## config.mk

```make
export PLATFORM = asap7
export DESIGN_NAME = pgm_ctl
export DESIGN_NICKNAME = d
export VERILOG_FILES = /design/src/rtl/pgm_ctl.sv
export SDC_FILE = /design/constraint.sdc
export NUM_CORES = 1
export LEC_CHECK = 0
export BUFFER_PORTS_ARGS = -buffer_cell BUFx2_ASAP7_75t_R
export CAP_MARGIN = 0
export CORE_ASPECT_RATIO = 1.5
export CORE_UTILIZATION = 44
export CORNER = TC
export DETAILED_ROUTE_END_ITERATION = 10
export GPL_TIMING_DRIVEN = 0
export PLACE_DENSITY = 0.66
export SYNTH_ARGS = -nofsm -noshare
export SYNTH_HDL_FRONTEND = slang
export SYNTH_SLANG_ARGS = --single-unit
```

## constraint.sdc

```tcl
# times in ps, capacitances in fF
create_clock -name clk -period 1070 [get_ports clk]
set_input_delay 107 -clock clk [delete_from_list [all_inputs] [get_ports clk]]
set_output_delay 107 -clock clk [all_outputs]
set_load 2 [all_outputs]
```

## src/rtl/pgm_ctl.sv

```systemverilog
// Run-control sequencer for the packet generator: decodes register accesses on
// the control-packet chain and sequences the reader flags through a run.
module pgm_ctl #(
  parameter string      PLATFORM = "Xilinx",
  parameter logic [7:0] LMID     = 8'd60
) (
  input  logic          clk,
  input  logic          rst_n,
  input  logic          wr_load_done,
  input  logic          rd_pkt_done,
  output logic          pgm_bypass_flag,
  output logic          pgm_sent_start_flag,
  output logic          pgm_sent_finish_flag,
  output logic          pgm_clr,
  output logic          pgm_busy,
  input  logic [133:0]  cin_ctl_data,
  input  logic          cin_ctl_data_wr,
  output logic          cout_ctl_ready,
  output logic [133:0]  cout_ctl_data,
  output logic          cout_ctl_data_wr,
  input  logic          cin_ctl_ready
);

  typedef enum logic [4:0] {
    S_IDLE = 5'b00001,
    S_ARM  = 5'b00010,
    S_RUN  = 5'b00100,
    S_FIN  = 5'b01000,
    S_DONE = 5'b10000
  } state_t;

  state_t       r_state;
  state_t       w_state_next;

  logic         r_bypass_en;
  logic [31:0]  r_pkt_target;
  logic [31:0]  r_cyc_limit;
  logic [31:0]  r_pkt_cnt;
  logic [31:0]  r_cyc_cnt;

  logic         r_bypass_flag;
  logic         r_start_flag;
  logic         r_finish_flag;
  logic         r_clr;
  logic         r_busy;
  logic [133:0] r_cout_data;
  logic         r_cout_wr;

  logic         w_hdr;
  logic         w_is_wr;
  logic         w_is_rd;
  logic [31:0]  w_addr;
  logic [31:0]  w_wdata;
  logic [31:0]  w_rdata;
  logic         w_start;
  logic         w_stop;
  logic         w_ctrl_wr;
  logic         w_bypass_en_next;
  logic         w_counting;
  logic [31:0]  w_pkt_inc;
  logic [31:0]  w_cyc_inc;
  logic [31:0]  w_pkt_upd;
  logic [31:0]  w_cyc_upd;
  logic         w_end_cond;
  logic         w_clr_cnt;

  // Only the first beat of a packet addressed to this module is decoded.
  assign w_hdr   = cin_ctl_data_wr && cin_ctl_ready &&
                   (cin_ctl_data[133:132] == 2'b01) &&
                   (cin_ctl_data[103:96] == LMID);
  assign w_is_wr = w_hdr && (cin_ctl_data[126:124] == 3'b010);
  assign w_is_rd = w_hdr && (cin_ctl_data[126:124] == 3'b001);
  assign w_addr  = cin_ctl_data[95:64];
  assign w_wdata = cin_ctl_data[31:0];

  assign w_ctrl_wr        = w_is_wr && (w_addr == 32'h0);
  assign w_start          = w_ctrl_wr && w_wdata[0];
  assign w_stop           = w_ctrl_wr && w_wdata[1];
  assign w_bypass_en_next = w_ctrl_wr ? w_wdata[2] : r_bypass_en;

  always_comb begin
    w_rdata = 32'hffff_ffff;
    case (w_addr)
      32'h0:   w_rdata = {29'd0, r_bypass_en, 2'b00};
      32'h1:   w_rdata = r_pkt_target;
      32'h2:   w_rdata = r_cyc_limit;
      32'h3:   w_rdata = {27'd0, r_state};
      32'h4:   w_rdata = r_pkt_cnt;
      32'h5:   w_rdata = r_cyc_cnt;
      default: w_rdata = 32'hffff_ffff;
    endcase
  end

  // Saturating increments; the two forms are equivalent, picked per vendor.
  generate
    if (PLATFORM == "Xilinx") begin : g_inc_xlnx
      assign w_pkt_inc = (&r_pkt_cnt) ? r_pkt_cnt : r_pkt_cnt + 32'd1;
      assign w_cyc_inc = (&r_cyc_cnt) ? r_cyc_cnt : r_cyc_cnt + 32'd1;
    end else begin : g_inc_generic
      logic [32:0] w_pkt_sum;
      logic [32:0] w_cyc_sum;
      assign w_pkt_sum = {1'b0, r_pkt_cnt} + 33'd1;
      assign w_cyc_sum = {1'b0, r_cyc_cnt} + 33'd1;
      assign w_pkt_inc = w_pkt_sum[32] ? r_pkt_cnt : w_pkt_sum[31:0];
      assign w_cyc_inc = w_cyc_sum[32] ? r_cyc_cnt : w_cyc_sum[31:0];
    end
  endgenerate

  assign w_counting = (r_state == S_RUN) || (r_state == S_FIN);
  assign w_pkt_upd  = (w_counting && rd_pkt_done) ? w_pkt_inc : r_pkt_cnt;
  assign w_cyc_upd  = w_counting ? w_cyc_inc : r_cyc_cnt;

  // End-of-run test uses the counts as they will be after this cycle.
  assign w_end_cond = w_stop ||
                      ((r_pkt_target != 32'd0) && (w_pkt_upd >= r_pkt_target - 32'd1)) ||
                      ((r_cyc_limit  != 32'd0) && (w_cyc_upd >= r_cyc_limit));

  always_comb begin
    w_state_next = r_state;
    w_clr_cnt    = 1'b0;
    case (r_state)
      S_IDLE: begin
        if (w_start) begin
          w_clr_cnt    = 1'b1;
          w_state_next = wr_load_done ? S_RUN : S_ARM;
        end
      end
      S_ARM: begin
        if (w_stop)
          w_state_next = S_IDLE;
        else if (wr_load_done)
          w_state_next = S_RUN;
      end
      S_RUN: begin
        if (w_end_cond)
          w_state_next = S_FIN;
      end
      S_FIN: begin
        if (rd_pkt_done)
          w_state_next = S_DONE;
      end
      S_DONE:  w_state_next = S_IDLE;
      default: w_state_next = S_IDLE;
    endcase
  end

  always_ff @(posedge clk or negedge rst_n) begin
    if (!rst_n) begin
      r_state   <= S_IDLE;
      r_pkt_cnt <= 32'd0;
      r_cyc_cnt <= 32'd0;
    end else begin
      r_state <= w_state_next;
      if (w_clr_cnt) begin
        r_pkt_cnt <= 32'd0;
        r_cyc_cnt <= 32'd0;
      end else begin
        r_pkt_cnt <= w_pkt_upd;
        r_cyc_cnt <= w_cyc_upd;
      end
    end
  end

  // Run parameters are frozen once a run has been started.
  always_ff @(posedge clk or negedge rst_n) begin
    if (!rst_n) begin
      r_bypass_en  <= 1'b1;
      r_pkt_target <= 32'd0;
      r_cyc_limit  <= 32'd0;
    end else begin
      r_bypass_en <= w_bypass_en_next;
      if (w_is_wr && (r_state == S_IDLE)) begin
        if (w_addr == 32'h1)
          r_pkt_target <= w_wdata;
        if (w_addr == 32'h2)
          r_cyc_limit <= w_wdata;
      end
    end
  end

  always_ff @(posedge clk or negedge rst_n) begin
    if (!rst_n) begin
      r_bypass_flag <= 1'b0;
      r_start_flag  <= 1'b0;
      r_finish_flag <= 1'b0;
      r_clr         <= 1'b0;
      r_busy        <= 1'b0;
    end else begin
      r_bypass_flag <= (w_state_next == S_IDLE) && w_bypass_en_next;
      r_start_flag  <= (w_state_next == S_RUN) || (w_state_next == S_FIN);
      r_finish_flag <= (w_state_next == S_FIN);
      r_clr         <= (w_state_next == S_DONE);
      r_busy        <= (w_state_next == S_ARM) || (w_state_next == S_RUN) ||
                       (w_state_next == S_FIN);
    end
  end

  always_ff @(posedge clk or negedge rst_n) begin
    if (!rst_n) begin
      r_cout_data <= '0;
      r_cout_wr   <= 1'b0;
    end else begin
      r_cout_wr <= cin_ctl_data_wr;
      if (w_is_rd)
        r_cout_data <= {cin_ctl_data[133:128], 4'b1011, cin_ctl_data[123:32], w_rdata};
      else
        r_cout_data <= cin_ctl_data;
    end
  end

  assign pgm_bypass_flag      = r_bypass_flag;
  assign pgm_sent_start_flag  = r_start_flag;
  assign pgm_sent_finish_flag = r_finish_flag;
  assign pgm_clr              = r_clr;
  assign pgm_busy             = r_busy;
  assign cout_ctl_data        = r_cout_data;
  assign cout_ctl_data_wr     = r_cout_wr;
  assign cout_ctl_ready       = cin_ctl_ready;

endmodule

```

; Word-level counts from Yosys, hierarchy flattened
; Cells that the tools add are included.
[word_totals]
reg_bits = 274
latch_bits = 0
mem_bits_rw = 0
romBits = 0
inputBits = 140
output_inout_bits = 141
memories = 0
[classes]
addsub = 3
multipliers = 0
div = 0
order_cmp = 2
n_eq_ne = 18
shifts = 0
muxes = 18
n_bitwise = 0
n_reduce_logical = 26
[ops]
columns = operator, n
row1 = 2-to-1 mux 32 bit, 6
row2 = case mux 32 bit (6 select lines), 1
row3 = 2-to-1 mux 128 bit, 1
row4 = adder 32 x 1 -> 32 bit (second input constant), 2
row5 = equality test 32 x 2 -> 1 bit (second input constant), 2
row6 = equality test 32 x 3 -> 1 bit (second input constant), 2
row7 = greater-or-equal comparator 32 bit, 2
row8 = AND reduction 32 bit, 2
row9 = nonzero test 32 bit, 2
row10 = equality test 32 x 1 -> 1 bit (second input constant), 1
row11 = zero test 32 bit, 1
row12 = subtractor 32 x 1 -> 32 bit (second input constant), 1
row13 = 2-to-1 mux 5 bit, 5
row14 = case mux 5 bit (4 select lines), 1
row15 = logical AND 1 bit, 13
row16 = equality test 5 x 1 -> 1 bit (second input constant), 2
row17 = equality test 5 x 2 -> 1 bit (second input constant), 2
row18 = equality test 5 x 3 -> 1 bit (second input constant), 2
row19 = equality test 5 x 4 -> 1 bit (second input constant), 2
row20 = equality test 8 x 6 -> 1 bit (second input constant), 1
row21 = logical OR 1 bit, 6
row22 = equality test 5 bit (second input constant), 1
row23 = AND reduction 2 bit, 2
row24 = equality test 3 x 1 -> 1 bit (second input constant), 1
row25 = other kinds (4), 6

; Logic depth before layout (Yosys ltp)
; Gate-level depths: netlist (run 1).
[logic_depth]
depth_word = 13
depth_mapped = 15
mapped_depth_nobuf = 12

; Worst setup path after synthesis (run 1)
; OpenSTA, ideal clock, no wires.
[synth_path]
kind = reg-to-reg
startpoint = register r_cyc_cnt[3]
endpoint = register r_state[3]
setup_ps = 18.7
t_arrival_ps = 525.1
setup_slack_ps = 526.1
path_stages_with_launch = 15
synth_period_minus_slack_ps = 543.9
cell_sequence = DFFASRHQNx1 > OR4x1 > BUFx2 > OR4x1 > BUFx3 > OR4x1 > OA211x2 > OR5x1 > OR4x1 > OR4x1 > OR4x1 > AO31x2 > AOI21x1 > OR4x1 > AO21x2
[synth_via]
elab_chain_cells = 8
[synth_lines]
columns = item, line_no
row1 = start: declaration, 39  ; logic [31:0] r_cyc_cnt;
row2 = start signal: assignment, 159  ; r_cyc_cnt <= w_cyc_upd;
row3 = adder 32 x 1 -> 32 bit or AND reduction 32 bit (tied branches), 98  ; assign w_cyc_inc = (&r_cyc_cnt) ? r_cyc_cnt : r_cyc_cnt + 32'd1;
row4 = 2-to-1 mux 32 bit, 98
row5 = 2-to-1 mux 32 bit (*), 111  ; assign w_cyc_upd = w_counting ? w_cyc_inc : r_cyc_cnt;
row6 = greater-or-equal comparator 32 bit (*), 116  ; ((r_cyc_limit != 32'd0) && (w_cyc_upd >= r_cyc_limit));
row7 = logical AND 1 bit (*), 116
row8 = logical OR 1 bit (*), 115  ; ((r_pkt_target != 32'd0) && (w_pkt_upd >= r_pkt_target - 32'd1)) ||
row9 = 2-to-1 mux 5 bit (*), 135  ; if (w_end_cond)
row10 = case mux 5 bit (4 select lines) (*), 121  ; case (r_state)
row11 = named net w_state_next[3], 33  ; state_t w_state_next;
row12 = end signal: assignment, 153  ; r_state <= w_state_next;
row13 = end: declaration, 32  ; state_t r_state;
; The timed path passes the listed nets; every way through them passes the cells marked *.
; A chain may end at the register's enable or synchronous reset.

; Worst setup path in the final report (run 1)
; Same ends and word-level chain as after synthesis.

==> results of run 1 <==
## final timing paths
| kind | start | to | cells past startpoint |
|---|---|---|---|
| max | r_cyc_cnt[3]$_DFF_PN0_ | r_state[3]$_DFF_PN0_ | 14 |
| min | rst_n | cout_ctl_data[105]$_DFF_PN0_ | 1 |
| max reg2reg | r_cyc_cnt[3]$_DFF_PN0_ | r_state[3]$_DFF_PN0_ | 14 |
| min reg2reg | r_bypass_en$_DFF_PN1_ | r_bypass_en$_DFF_PN1_ | 2 |
| max in group asynchronous | rst_n | r_pkt_cnt[7]$_DFF_PN0_ | 3 |
| min in group clk | cin_ctl_data[121] | cout_ctl_data[121]$_DFF_PN0_ | 1 |
## area by class of cell
cell class | instances | area share
Buffer | 96 | 0.02689
Clock buffer | 19 | 0.01942
Clock inverter | 9 | 0.003926
Inverter | 221 | 0.03566
Multi-Input combinational cell | 959 | 0.3874
Sequential cell | 272 | 0.3804
Tap cell | 204 | 0.02194
Tie cell | 272 | 0.04389
Timing Repair Buffer | 283 | 0.08051
## kinds of logic (layout without fill, tap and decap cells)
group	Yosys count	count (layout)	synth area share
AOI/OAI and AO/OA	341	341	0.1809
DFF	272	272	0.4580
and+or+nand+nor	521	521	0.2175
xor gates and xnor gates	88	88	0.06276
adders and majority gates	9	9	0.005246
buffers and inverters	317	628	0.07532
other	1	272	0.0001943
## sequential cells by signal, summed over array words and instances (netlist names)
register / flops
cout_ctl_data: 134
r_pkt_cnt: 32
r_pkt_target: 32
cout_ctl_data_wr: 1
r_cyc_limit: 32
pgm_busy: 1
r_state: 4
r_bypass_en: 1
r_cyc_cnt: 32
pgm_bypass_flag: 1
pgm_clr: 1
pgm_sent_start_flag: 1
## layer usage
metal / part of all wire / track usage / vias to the layer above / wire, um
M7: 0 / 0 / - / 0
M6: 0.00049 / 0 / 0 / 3
M5: 0.031 / 0.02540 / 2 / 189
M4: 0.11 / 0.02795 / 141 / 683
M3: 0.54 / 0.2678 / 1147 / 3271
M2: 0.32 / 0.2402 / 9581 / 1915
M1: - / - / 6157 / -
## worst max-delay path, delay by kind of cell (launching register included)
kind	cells	cell delay, ps
flops	1	84
simple gates	8	348
buf+inv	2	60
compound gates	4	97
## cells in the final DEF, fill, tap and decap left out, types with 5 or more instances in the layout
cell type | Yosys | routed
OA21x2 | 62 | 62
OAI21x1 | 16 | 16
AOI22x1 | 9 | 9
MAJx2 | 9 | 9
DFFASRHQNx1 | 272 | 272
XNOR2x2 | 54 | 54
XOR2x2 | 33 | 33
BUFx3 | 10 | 10
NOR3x1 | 9 | 9
OA22x2 | 6 | 6
OAI22x1 | 69 | 69
BUFx2 | 84 | 364
AO32x1 | 7 | 7
NAND2x1 | 34 | 34
AOI21x1 | 15 | 15
OR3x1 | 80 | 80
AO22x1 | 6 | 6
OR5x1 | 15 | 15
AOI211x1 | 5 | 5
INVx1 | 221 | 221
AO21x1 | 99 | 99
AND4x1 | 32 | 32
BUFx16f | 0 | 14
BUFx8 | 0 | 5
OR2x2 | 32 | 32
AND5x1 | 9 | 9
AO221x1 | 10 | 10
AND3x1 | 47 | 47
OR4x1 | 73 | 73
AND2x2 | 67 | 67
OA211x2 | 19 | 19
TIEHIx1 | 1 | 272
NOR2x1 | 117 | 117
OA31x2 | 5 | 5
AO31x2 | 5 | 5
## per-stage QoR
step / area [um2] / hold slack [ps] / instances
2_1_floorplan: 237.0 / 68.60 / 1820
3_3_place_gp: 263.3 / 75.27 / 2304
3_5_place_dp: 264.8 / 76.27 / 2307
4_1_cts: 271.1 / 10.82 / 2335
5_1_grt: 271.1 / 8.634 / 2335
6_report: 271.1 / 14.88 / 2335
## report_power, final
group	switching (mW)	internal, mW
sequential	0.00310	0.243
combinational	0.0297	0.0199
clock	0.111	0.108
total	0.144	0.371
==> impl_metrics.yaml, run 1 <==
drt:
  viasPerCell: 7.293
  drt_iter0_drc: 338
  wire_per_inst_um: 2.597
  routed-via-count: 17030
  route.detailed.drc: 0
  drt-total-wl_mm: 6.064
  ant_nets: 0
  first_pass_iters: 4
floorplan:
  io_pins: 281
  fp.coreArea_um2: 507.1
  dieArea_um2: 608.0
  rows: 102
  die_h_um: 29.70
  initial_utilization: 0.4439
  die_w_um: 20.47
place:
  dp_hpwl_mm: 4.813
  portBuffers: 280
  place_congestion: 0.6199
  pre_cts_ws_ps: 467.6
yosys:
  synth_cell_type_count: 43
  yosysMostFrequentCell: "DFFASRHQNx1"
  avgSynthCellArea_um2: 0.1453
  synth_top_area_frac: 0.4580
  synthTopCellsByArea: "DFFASRHQNx1 46%, NOR2x1 4.5%, OAI22x1 4.5%"
  yosysSeqAreaShare: 0.4580
  netlist_instances: 1549
  synth_top_area_cell: "DFFASRHQNx1"
  synth-main-ff-cell: "DFFASRHQNx1"
  ys_ff_latch: 272
  async_reset_ff_frac: 1.000
  yosys_warnings: 1
  syn-cell-area_um2: 225.1
  synth_commonest_cells: "272 x DFFASRHQNx1, 221 x INVx1, 117 x NOR2x1"
finish:
  antenna_cells: 0
  multiInputGateArea_um2: 105.0
  finalNetCount: 2261
  fill_cells: 2689
  drive_above_1_share: 0.3313
  fin_util: 0.5346
  regArea_um2: 103.1
  syn_to_final_growth_pct: 20.41
pwr:
  power_uw: 514.9
  worst_ir_drop_vdd_v: 0.001480
  powerDensity_nw_per_um2: 1899
  p_leak_nw: 224.3
clock_tree:
  hold_buffers: 0
  cts_setup_buffers: 0
  clockBufferDepth: 3
  post_cts_resized: 0
  clock_latency_ps: 88
  clockRootBuffer: "BUFx8"
  clock_sinks: 272
  cts_tree: "built"
  clk_pin_slew_ps: 19
  cts_max_level: 1
  numCtsBuffers: 16
timing:
  fin_setup_tns_ps: 0
  fin_ws_ps: 451.4
  post-route-min-period_ps: 618.6
  fmax_mhz: 1616
  finalCritPeriodShare: 0.5782
  finalMaxSlewViolations: 0
  max_slew_margin: 0.2926
  setup_violations: 0
  worstMarginPinSlew_ps: 226.4
  hold_violations: 0
  rsz0062_at_grt: "false"
  fin_skew_ps: 8.650
setup_path:
  critPathRequiredTime_ps: 1136
  path_max_fanout: 9
  cp.arrival_ps: 685
  worstPathCellList: "OR4x1 -> BUFx2 -> OR4x1 -> BUFx3 -> OR4x1 -> OA211x2 -> OR5x1 -> OR4x1 -> OR4x1 -> OR4x1 -> AO31x2 -> AOI21x1 -> OR4x1 -> AO21x2"
  path_class: "reg2reg"
  cp_common_cell: "OR4x1"
  worstSetupEndpointType: "flip-flop"
  cpPeakStageDelay_ps: 84
  startpoint_type: "flip-flop"
  critPathSlowestCell: "DFFASRHQNx1"
  r2r_slack_ps: 451
global_route:
  track_usage: 0.1163
  grt_pass1_wl_mm: 8.907
  grt_overflow: 0
  grt_pass1_vias: 15570
  grt_max_degree: 96
flow_run:
  maxCapViolations: 0
run_status:
  outcome: "complete, no violations"
min_path:
  hold_path_class: "in2async"
Note: power is estimated with default switching activity, not from simulation.
==> run 2, diff against run 1 <==
- clock period: 1070 -> 570 ps (I/O delays scaled with it)
==> impl_metrics.yaml, run 2 (synthesis results as in run 1) <==
clock_tree:
  clock_sinks: 272
  cts_tree: "built"
  clock_latency_ps: 89
  clockRootBuffer: "BUFx8"
  cts_max_level: 1
  clockBufferDepth: 3
  numCtsBuffers: 16
  clk_pin_slew_ps: 20
timing:
  finalCritPeriodShare: 1.008
  max_slew_margin: 0.2569
  worstMarginPinSlew_ps: 237.8
  fmax_mhz: 1741
  hold_violations: 0
  post-route-min-period_ps: 574.4
  fin_ws_ps: -4.429
  setup_violations: 1
  finalMaxSlewViolations: 0
  rsz0062_at_grt: "true"
  fin_skew_ps: 8.647
pwr:
  p_leak_nw: 255.0
  powerDensity_nw_per_um2: 3399
  power_mw: 1.008
  worst_ir_drop_vdd_v: 0.002666
drt:
  ant_nets: 0
  drt-total-wl_mm: 6.721
  wl_m2_mm: 2.064
  first_pass_iters: 4
  drt_iter0_drc: 377
  m3WireLength_mm: 3.652
  viasPerCell: 7.159
  route.detailed.drc: 0
  wire_per_inst_um: 2.529
  routed-wl-m4_um: 790
  routed-via-count: 19030
place:
  dp_hpwl_mm: 4.813
  pre_cts_ws_ps: -28.07
  portBuffers: 280
  place_congestion: 0.6199
floorplan:
  fp.coreArea_um2: 507.1
  die_h_um: 29.70
  io_pins: 281
  dieArea_um2: 608.0
  initial_utilization: 0.4439
  rows: 102
  die_w_um: 20.47
global_route:
  grt_pass1_vias: 17170
  track_usage: 0.1251
  grt_max_degree: 96
  grt_pass1_wl_mm: 9.639
  grt_overflow: 0
finish:
  most-common-layout-cells: "633 x BUFx2, 272 x DFFASRHQNx1, 272 x TIEHIx1, 221 x INVx1, 116 x NOR2x1"
  multiInputGateArea_um2: 105.7
  antenna_cells: 0
  syn_to_final_growth_pct: 31.73
  largest_reg_flops: 134
  drive_above_1_share: 0.4238
  finalNetCount: 2584
  final_common_cell: "BUFx2"
  regArea_um2: 103.1
  fill_cells: 2513
run_status:
  violations: "negative setup slack"
  outcome: "finished, violations left"
setup_path:
  critPathSlowestCell: "DFFASRHQNx1"
  r2r_start: "r_cyc_cnt[0]$_DFF_PN0_"
  startpoint_type: "flip-flop"
  path_buf_inv: 2
  critPathRequiredTime_ps: 641
  cp.arrival_ps: 646
  crit_start: "r_cyc_cnt[0]$_DFF_PN0_"
  path_class: "reg2reg"
  cpPeakStageDelay_ps: 62
  critPathTopFamily: "simple AND/OR/NAND/NOR gates"
  path_max_fanout: 6
  worstPathCellList: "BUFx6f -> OR5x1 -> OR4x1 -> OR4x1 -> BUFx3 -> OR4x1 -> OR4x1 -> OA31x2 -> OA21x2 -> OR5x1 -> AO31x2 -> AOI21x1 -> OR4x1 -> AO21x2"
  cp_common_cell: "OR4x1"
  worstSetupEndpointType: "flip-flop"
  r2r_slack_ps: -4
min_path:
  hp-start: "wr_load_done"
  hold_path_class: "in2reg"
flow_run:
  maxCapViolations: 0
[run 2: cell count changes in the layout (fill, tap and decap cells not counted), sizes merged]
cell,change
BUF,+323
[run 2: worst paths after layout]
kind / endpoint / depth (start not counted)
max: r_state[3]$_DFF_PN0_ / 14
min: r_state[2]$_DFF_PN0_ / 4
max reg2reg: r_state[3]$_DFF_PN0_ / 14
min reg2reg: r_bypass_en$_DFF_PN1_ / 2
max in group asynchronous: cout_ctl_data[111]$_DFF_PN0_ / 5
min in group asynchronous: cout_ctl_data[105]$_DFF_PN0_ / 4
[run 2: routing by layer]
metal / vias up / track usage / part of all wire
M7: - / 0 / 0
M2: 10600 / 0.2583 / 0.31
M4: 155 / 0.02626 / 0.12
M3: 1473 / 0.2906 / 0.54
M5: 0 / 0.02789 / 0.032
M1: 6804 / - / -
M6: 0 / 0 / 0
[run 2: area by class of cell]
type / count / share of cell area
sequential: 272 / 0.3477
inverter: 221 / 0.03260
clock buffer: 19 / 0.01775
timing repair buffer: 607 / 0.1557
multi-input combinational: 959 / 0.3565
clock inverter: 9 / 0.003589
tap: 204 / 0.02006
buffer: 95 / 0.02606
tie: 272 / 0.04012
[run 2: timing repair]
item / CTS / global route
endpoints found under the hold margin: 231 / 40
setup buffers: 27 / 18
gates resized for setup: 21 / 11
endpoints found under the setup margin: 2 / 2
pin swaps: 14 / 19
hold buffers: 241 / 38
[run 2: through the flow]
step           hold WS (ps)  TNS [ps]  instance area (um2)  instances  utilization
3_3_place_gp          62.50    -354.1                263.3       2304       0.5193
4_1_cts              0.1588    -1.586                291.7       2603       0.5752
5_1_grt             -0.6293    -8.395                296.6       2658       0.5848
6_report              5.038    -4.429                296.6       2658       0.5848
2_1_floorplan         30.33         0                237.0       1820            -
3_5_place_dp          55.91    -47.09                264.8       2307       0.5221
[run 2: worst register-to-register path: cells and delay by family (launching register included)]
family	cells	stage delay [ps]
AO/OA/AOI/OAI	5	116
buffers and inverters	2	50
flip-flops	1	62
AND/OR/NAND/NOR	7	331
[run 2: where the power goes]
part	leakage (nW)	internal, mW	switching, mW
Sequential	50.3	0.455	0.00571
Clock	9.22	0.203	0.212
Combinational	195	0.0631	0.0686
==> run 3, diff against run 2 <==
- CELL_PAD_IN_SITES_DETAIL_PLACEMENT: default -> 2
- CELL_PAD_IN_SITES_GLOBAL_PLACEMENT: default -> 2
- CORE_UTILIZATION: 44 -> 39
- PLACE_DENSITY: 0.66 -> default
- PLACE_DENSITY_LB_ADDON: default -> 0.1
==> impl_metrics.yaml, run 3 (synthesis results as in run 1) <==
setup_path:
  critPathRequiredTime_ps: 645
  worstPathCellList: "BUFx6f -> OR5x1 -> OR3x1 -> BUFx6f -> OR3x2 -> OA211x2 -> OR5x1 -> OR4x1 -> OR4x1 -> OR4x1 -> AO31x2 -> AOI21x1 -> OR4x1 -> AO21x2"
  critPathTopFamily: "simple AND/OR/NAND/NOR gates"
  path_max_fanout: 5
  path_class: "reg2reg"
  cpPeakStageDelay_ps: 67
  path_buf_inv: 2
  worstSetupEndpointType: "flip-flop"
  cp_common_cell: "OR4x1"
  startpoint_type: "flip-flop"
  cp.arrival_ps: 661
  critPathSlowestCell: "DFFASRHQNx1"
pwr:
  worst_ir_drop_vdd_v: 0.001881
  power_mw: 1.010
  powerDensity_nw_per_um2: 3417
  p_leak_nw: 252.5
clock_tree:
  clockRootBuffer: "BUFx8"
  cts_max_level: 1
  numCtsBuffers: 16
  clk_pin_slew_ps: 21
  clock_sinks: 272
  cts_tree: "built"
  clockBufferDepth: 3
  clock_latency_ps: 90
drt:
  routed-via-count: 19470
  first_pass_iters: 4
  wire_per_inst_um: 3.177
  route.detailed.drc: 0
  m3WireLength_mm: 4.611
  routed-wl-m4_um: 758
  wl_m2_mm: 2.815
  ant_nets: 0
  viasPerCell: 7.351
  drt-total-wl_mm: 8.415
  drt_iter0_drc: 392
global_route:
  grt_pass1_vias: 18600
  grt_pass1_wl_mm: 12.08
  track_usage: 0.1448
  grt_max_degree: 92
  grt_overflow: 0
timing:
  fin_setup_tns_ps: -24.71
  setup_violations: 2
  rsz0062_at_grt: "true"
  finalMaxSlewViolations: 0
  whs_ps: 3.435
  hold_violations: 0
  finalCritPeriodShare: 1.028
  fmax_mhz: 1707
  fin_skew_ps: 11.15
  worstMarginPinSlew_ps: 248.7
  max_slew_margin: 0.2227
  post-route-min-period_ps: 586.0
  fin_ws_ps: -15.99
place:
  dp_hpwl_mm: 5.611
  portBuffers: 280
  place_congestion: 0.6040
finish:
  finalNetCount: 2565
  drive_above_1_share: 0.4184
  syn_to_final_growth_pct: 31.25
  antenna_cells: 0
  most-common-layout-cells: "619 x BUFx2, 272 x DFFASRHQNx1, 272 x TIEHIx1, 221 x INVx1, 116 x NOR2x1"
  largest_reg_flops: 134
  final_common_cell: "BUFx2"
min_path:
  hold_path_class: "in2reg"
run_status:
  outcome: "finished, violations left"
  violations: "negative setup slack"
floorplan:
  dieArea_um2: 679.3
  initial_utilization: 0.3950
  io_pins: 281
  die_w_um: 21.62
  rows: 108
  die_h_um: 31.43
  fp.coreArea_um2: 570.0
flow_run:
  maxCapViolations: 0
run 3: changes by cell type in the layout (fill, tap and decap cells not counted), sizes merged:
cell	before	now
BUF	721	702
INV	229	225
CKINVDC	1	3
run 3: what timing repair did:
action | CTS | global route
resized for setup | 19 | 9
pin swaps | 17 | 21
setup buffers | 24 | 17
endpoints found under the hold margin | 226 | 9
setup endpoints to repair | 2 | 2
hold buffers | 255 | 9
run 3: per-stage QoR:
step	cells	instance area (um2)	util	setup WS, ps
after floorplan	1820	237.0	-	26.11
after global placement	2316	263.7	0.4626	-206.4
after detailed placement	2319	265.1	0.4651	-48.93
after CTS	2624	293.0	0.5141	-11.06
after global routing	2649	295.5	0.5184	-25.14
final	2649	295.5	0.5184	-15.99
run 3: final cells by class:
cell class / instances / area [um2]
Clock buffer: 19 / 5.263
Clock inverter: 7 / 1.298
Inverter: 221 / 9.667
Fill cell: 3950 / 274.5
Timing Repair Buffer: 588 / 44.83
Sequential cell: 272 / 103.1
Tie cell: 272 / 11.90
Tap cell: 216 / 6.299
Multi-Input combinational cell: 959 / 105.5
Buffer: 95 / 7.596
run 3: metal layers:
metal | vias to the layer above | GRT usage | part of all wire
M5 | 2 | 0.02760 | 0.027
M2 | 11240 | 0.3030 | 0.33
M1 | 6762 | - | -
M7 | - | 0 | 0
M6 | 0 | 0 | 0
M3 | 1318 | 0.3357 | 0.55
M4 | 146 | 0.03065 | 0.090
run 3: path summary, 6_finish.rpt:
| kind | from | to | slack, ps | cells after the start |
|---|---|---|---|---|
| max | r_cyc_cnt[0]$_DFF_PN0_ | r_state[3]$_DFF_PN0_ | -16 | 14 |
| min | cin_ctl_data[49] | cout_ctl_data[49]$_DFF_PN0_ | 3 | 3 |
| min reg2reg | r_bypass_en$_DFF_PN1_ | r_bypass_en$_DFF_PN1_ | 79 | 2 |
| max reg2reg | r_cyc_cnt[0]$_DFF_PN0_ | r_state[3]$_DFF_PN0_ | -16 | 14 |
| min in group asynchronous | rst_n | cout_ctl_data[51]$_DFF_PN0_ | 9 | 3 |
| max in group asynchronous | rst_n | r_bypass_en$_DFF_PN1_ | 366 | 4 |
run 3: where the power goes:
group / total, mW / switching, mW / internal [mW]
Sequential: 0.462 / 0.00669 / 0.455
Combinational: 0.134 / 0.0724 / 0.0616
Clock: 0.414 / 0.213 / 0.201
run 3: worst reg2reg max path, stage delays in order (launching register included):
cell         delay (ps)
DFFASRHQNx1          67
BUFx6f               26
OR5x1                57
OR3x1                37
BUFx6f               22
OR3x2                43
OA211x2              40
OR5x1                48
OR4x1                45
OR4x1                48
OR4x1                43
AO31x2               22
AOI21x1              11
OR4x1                31
AO21x2               30
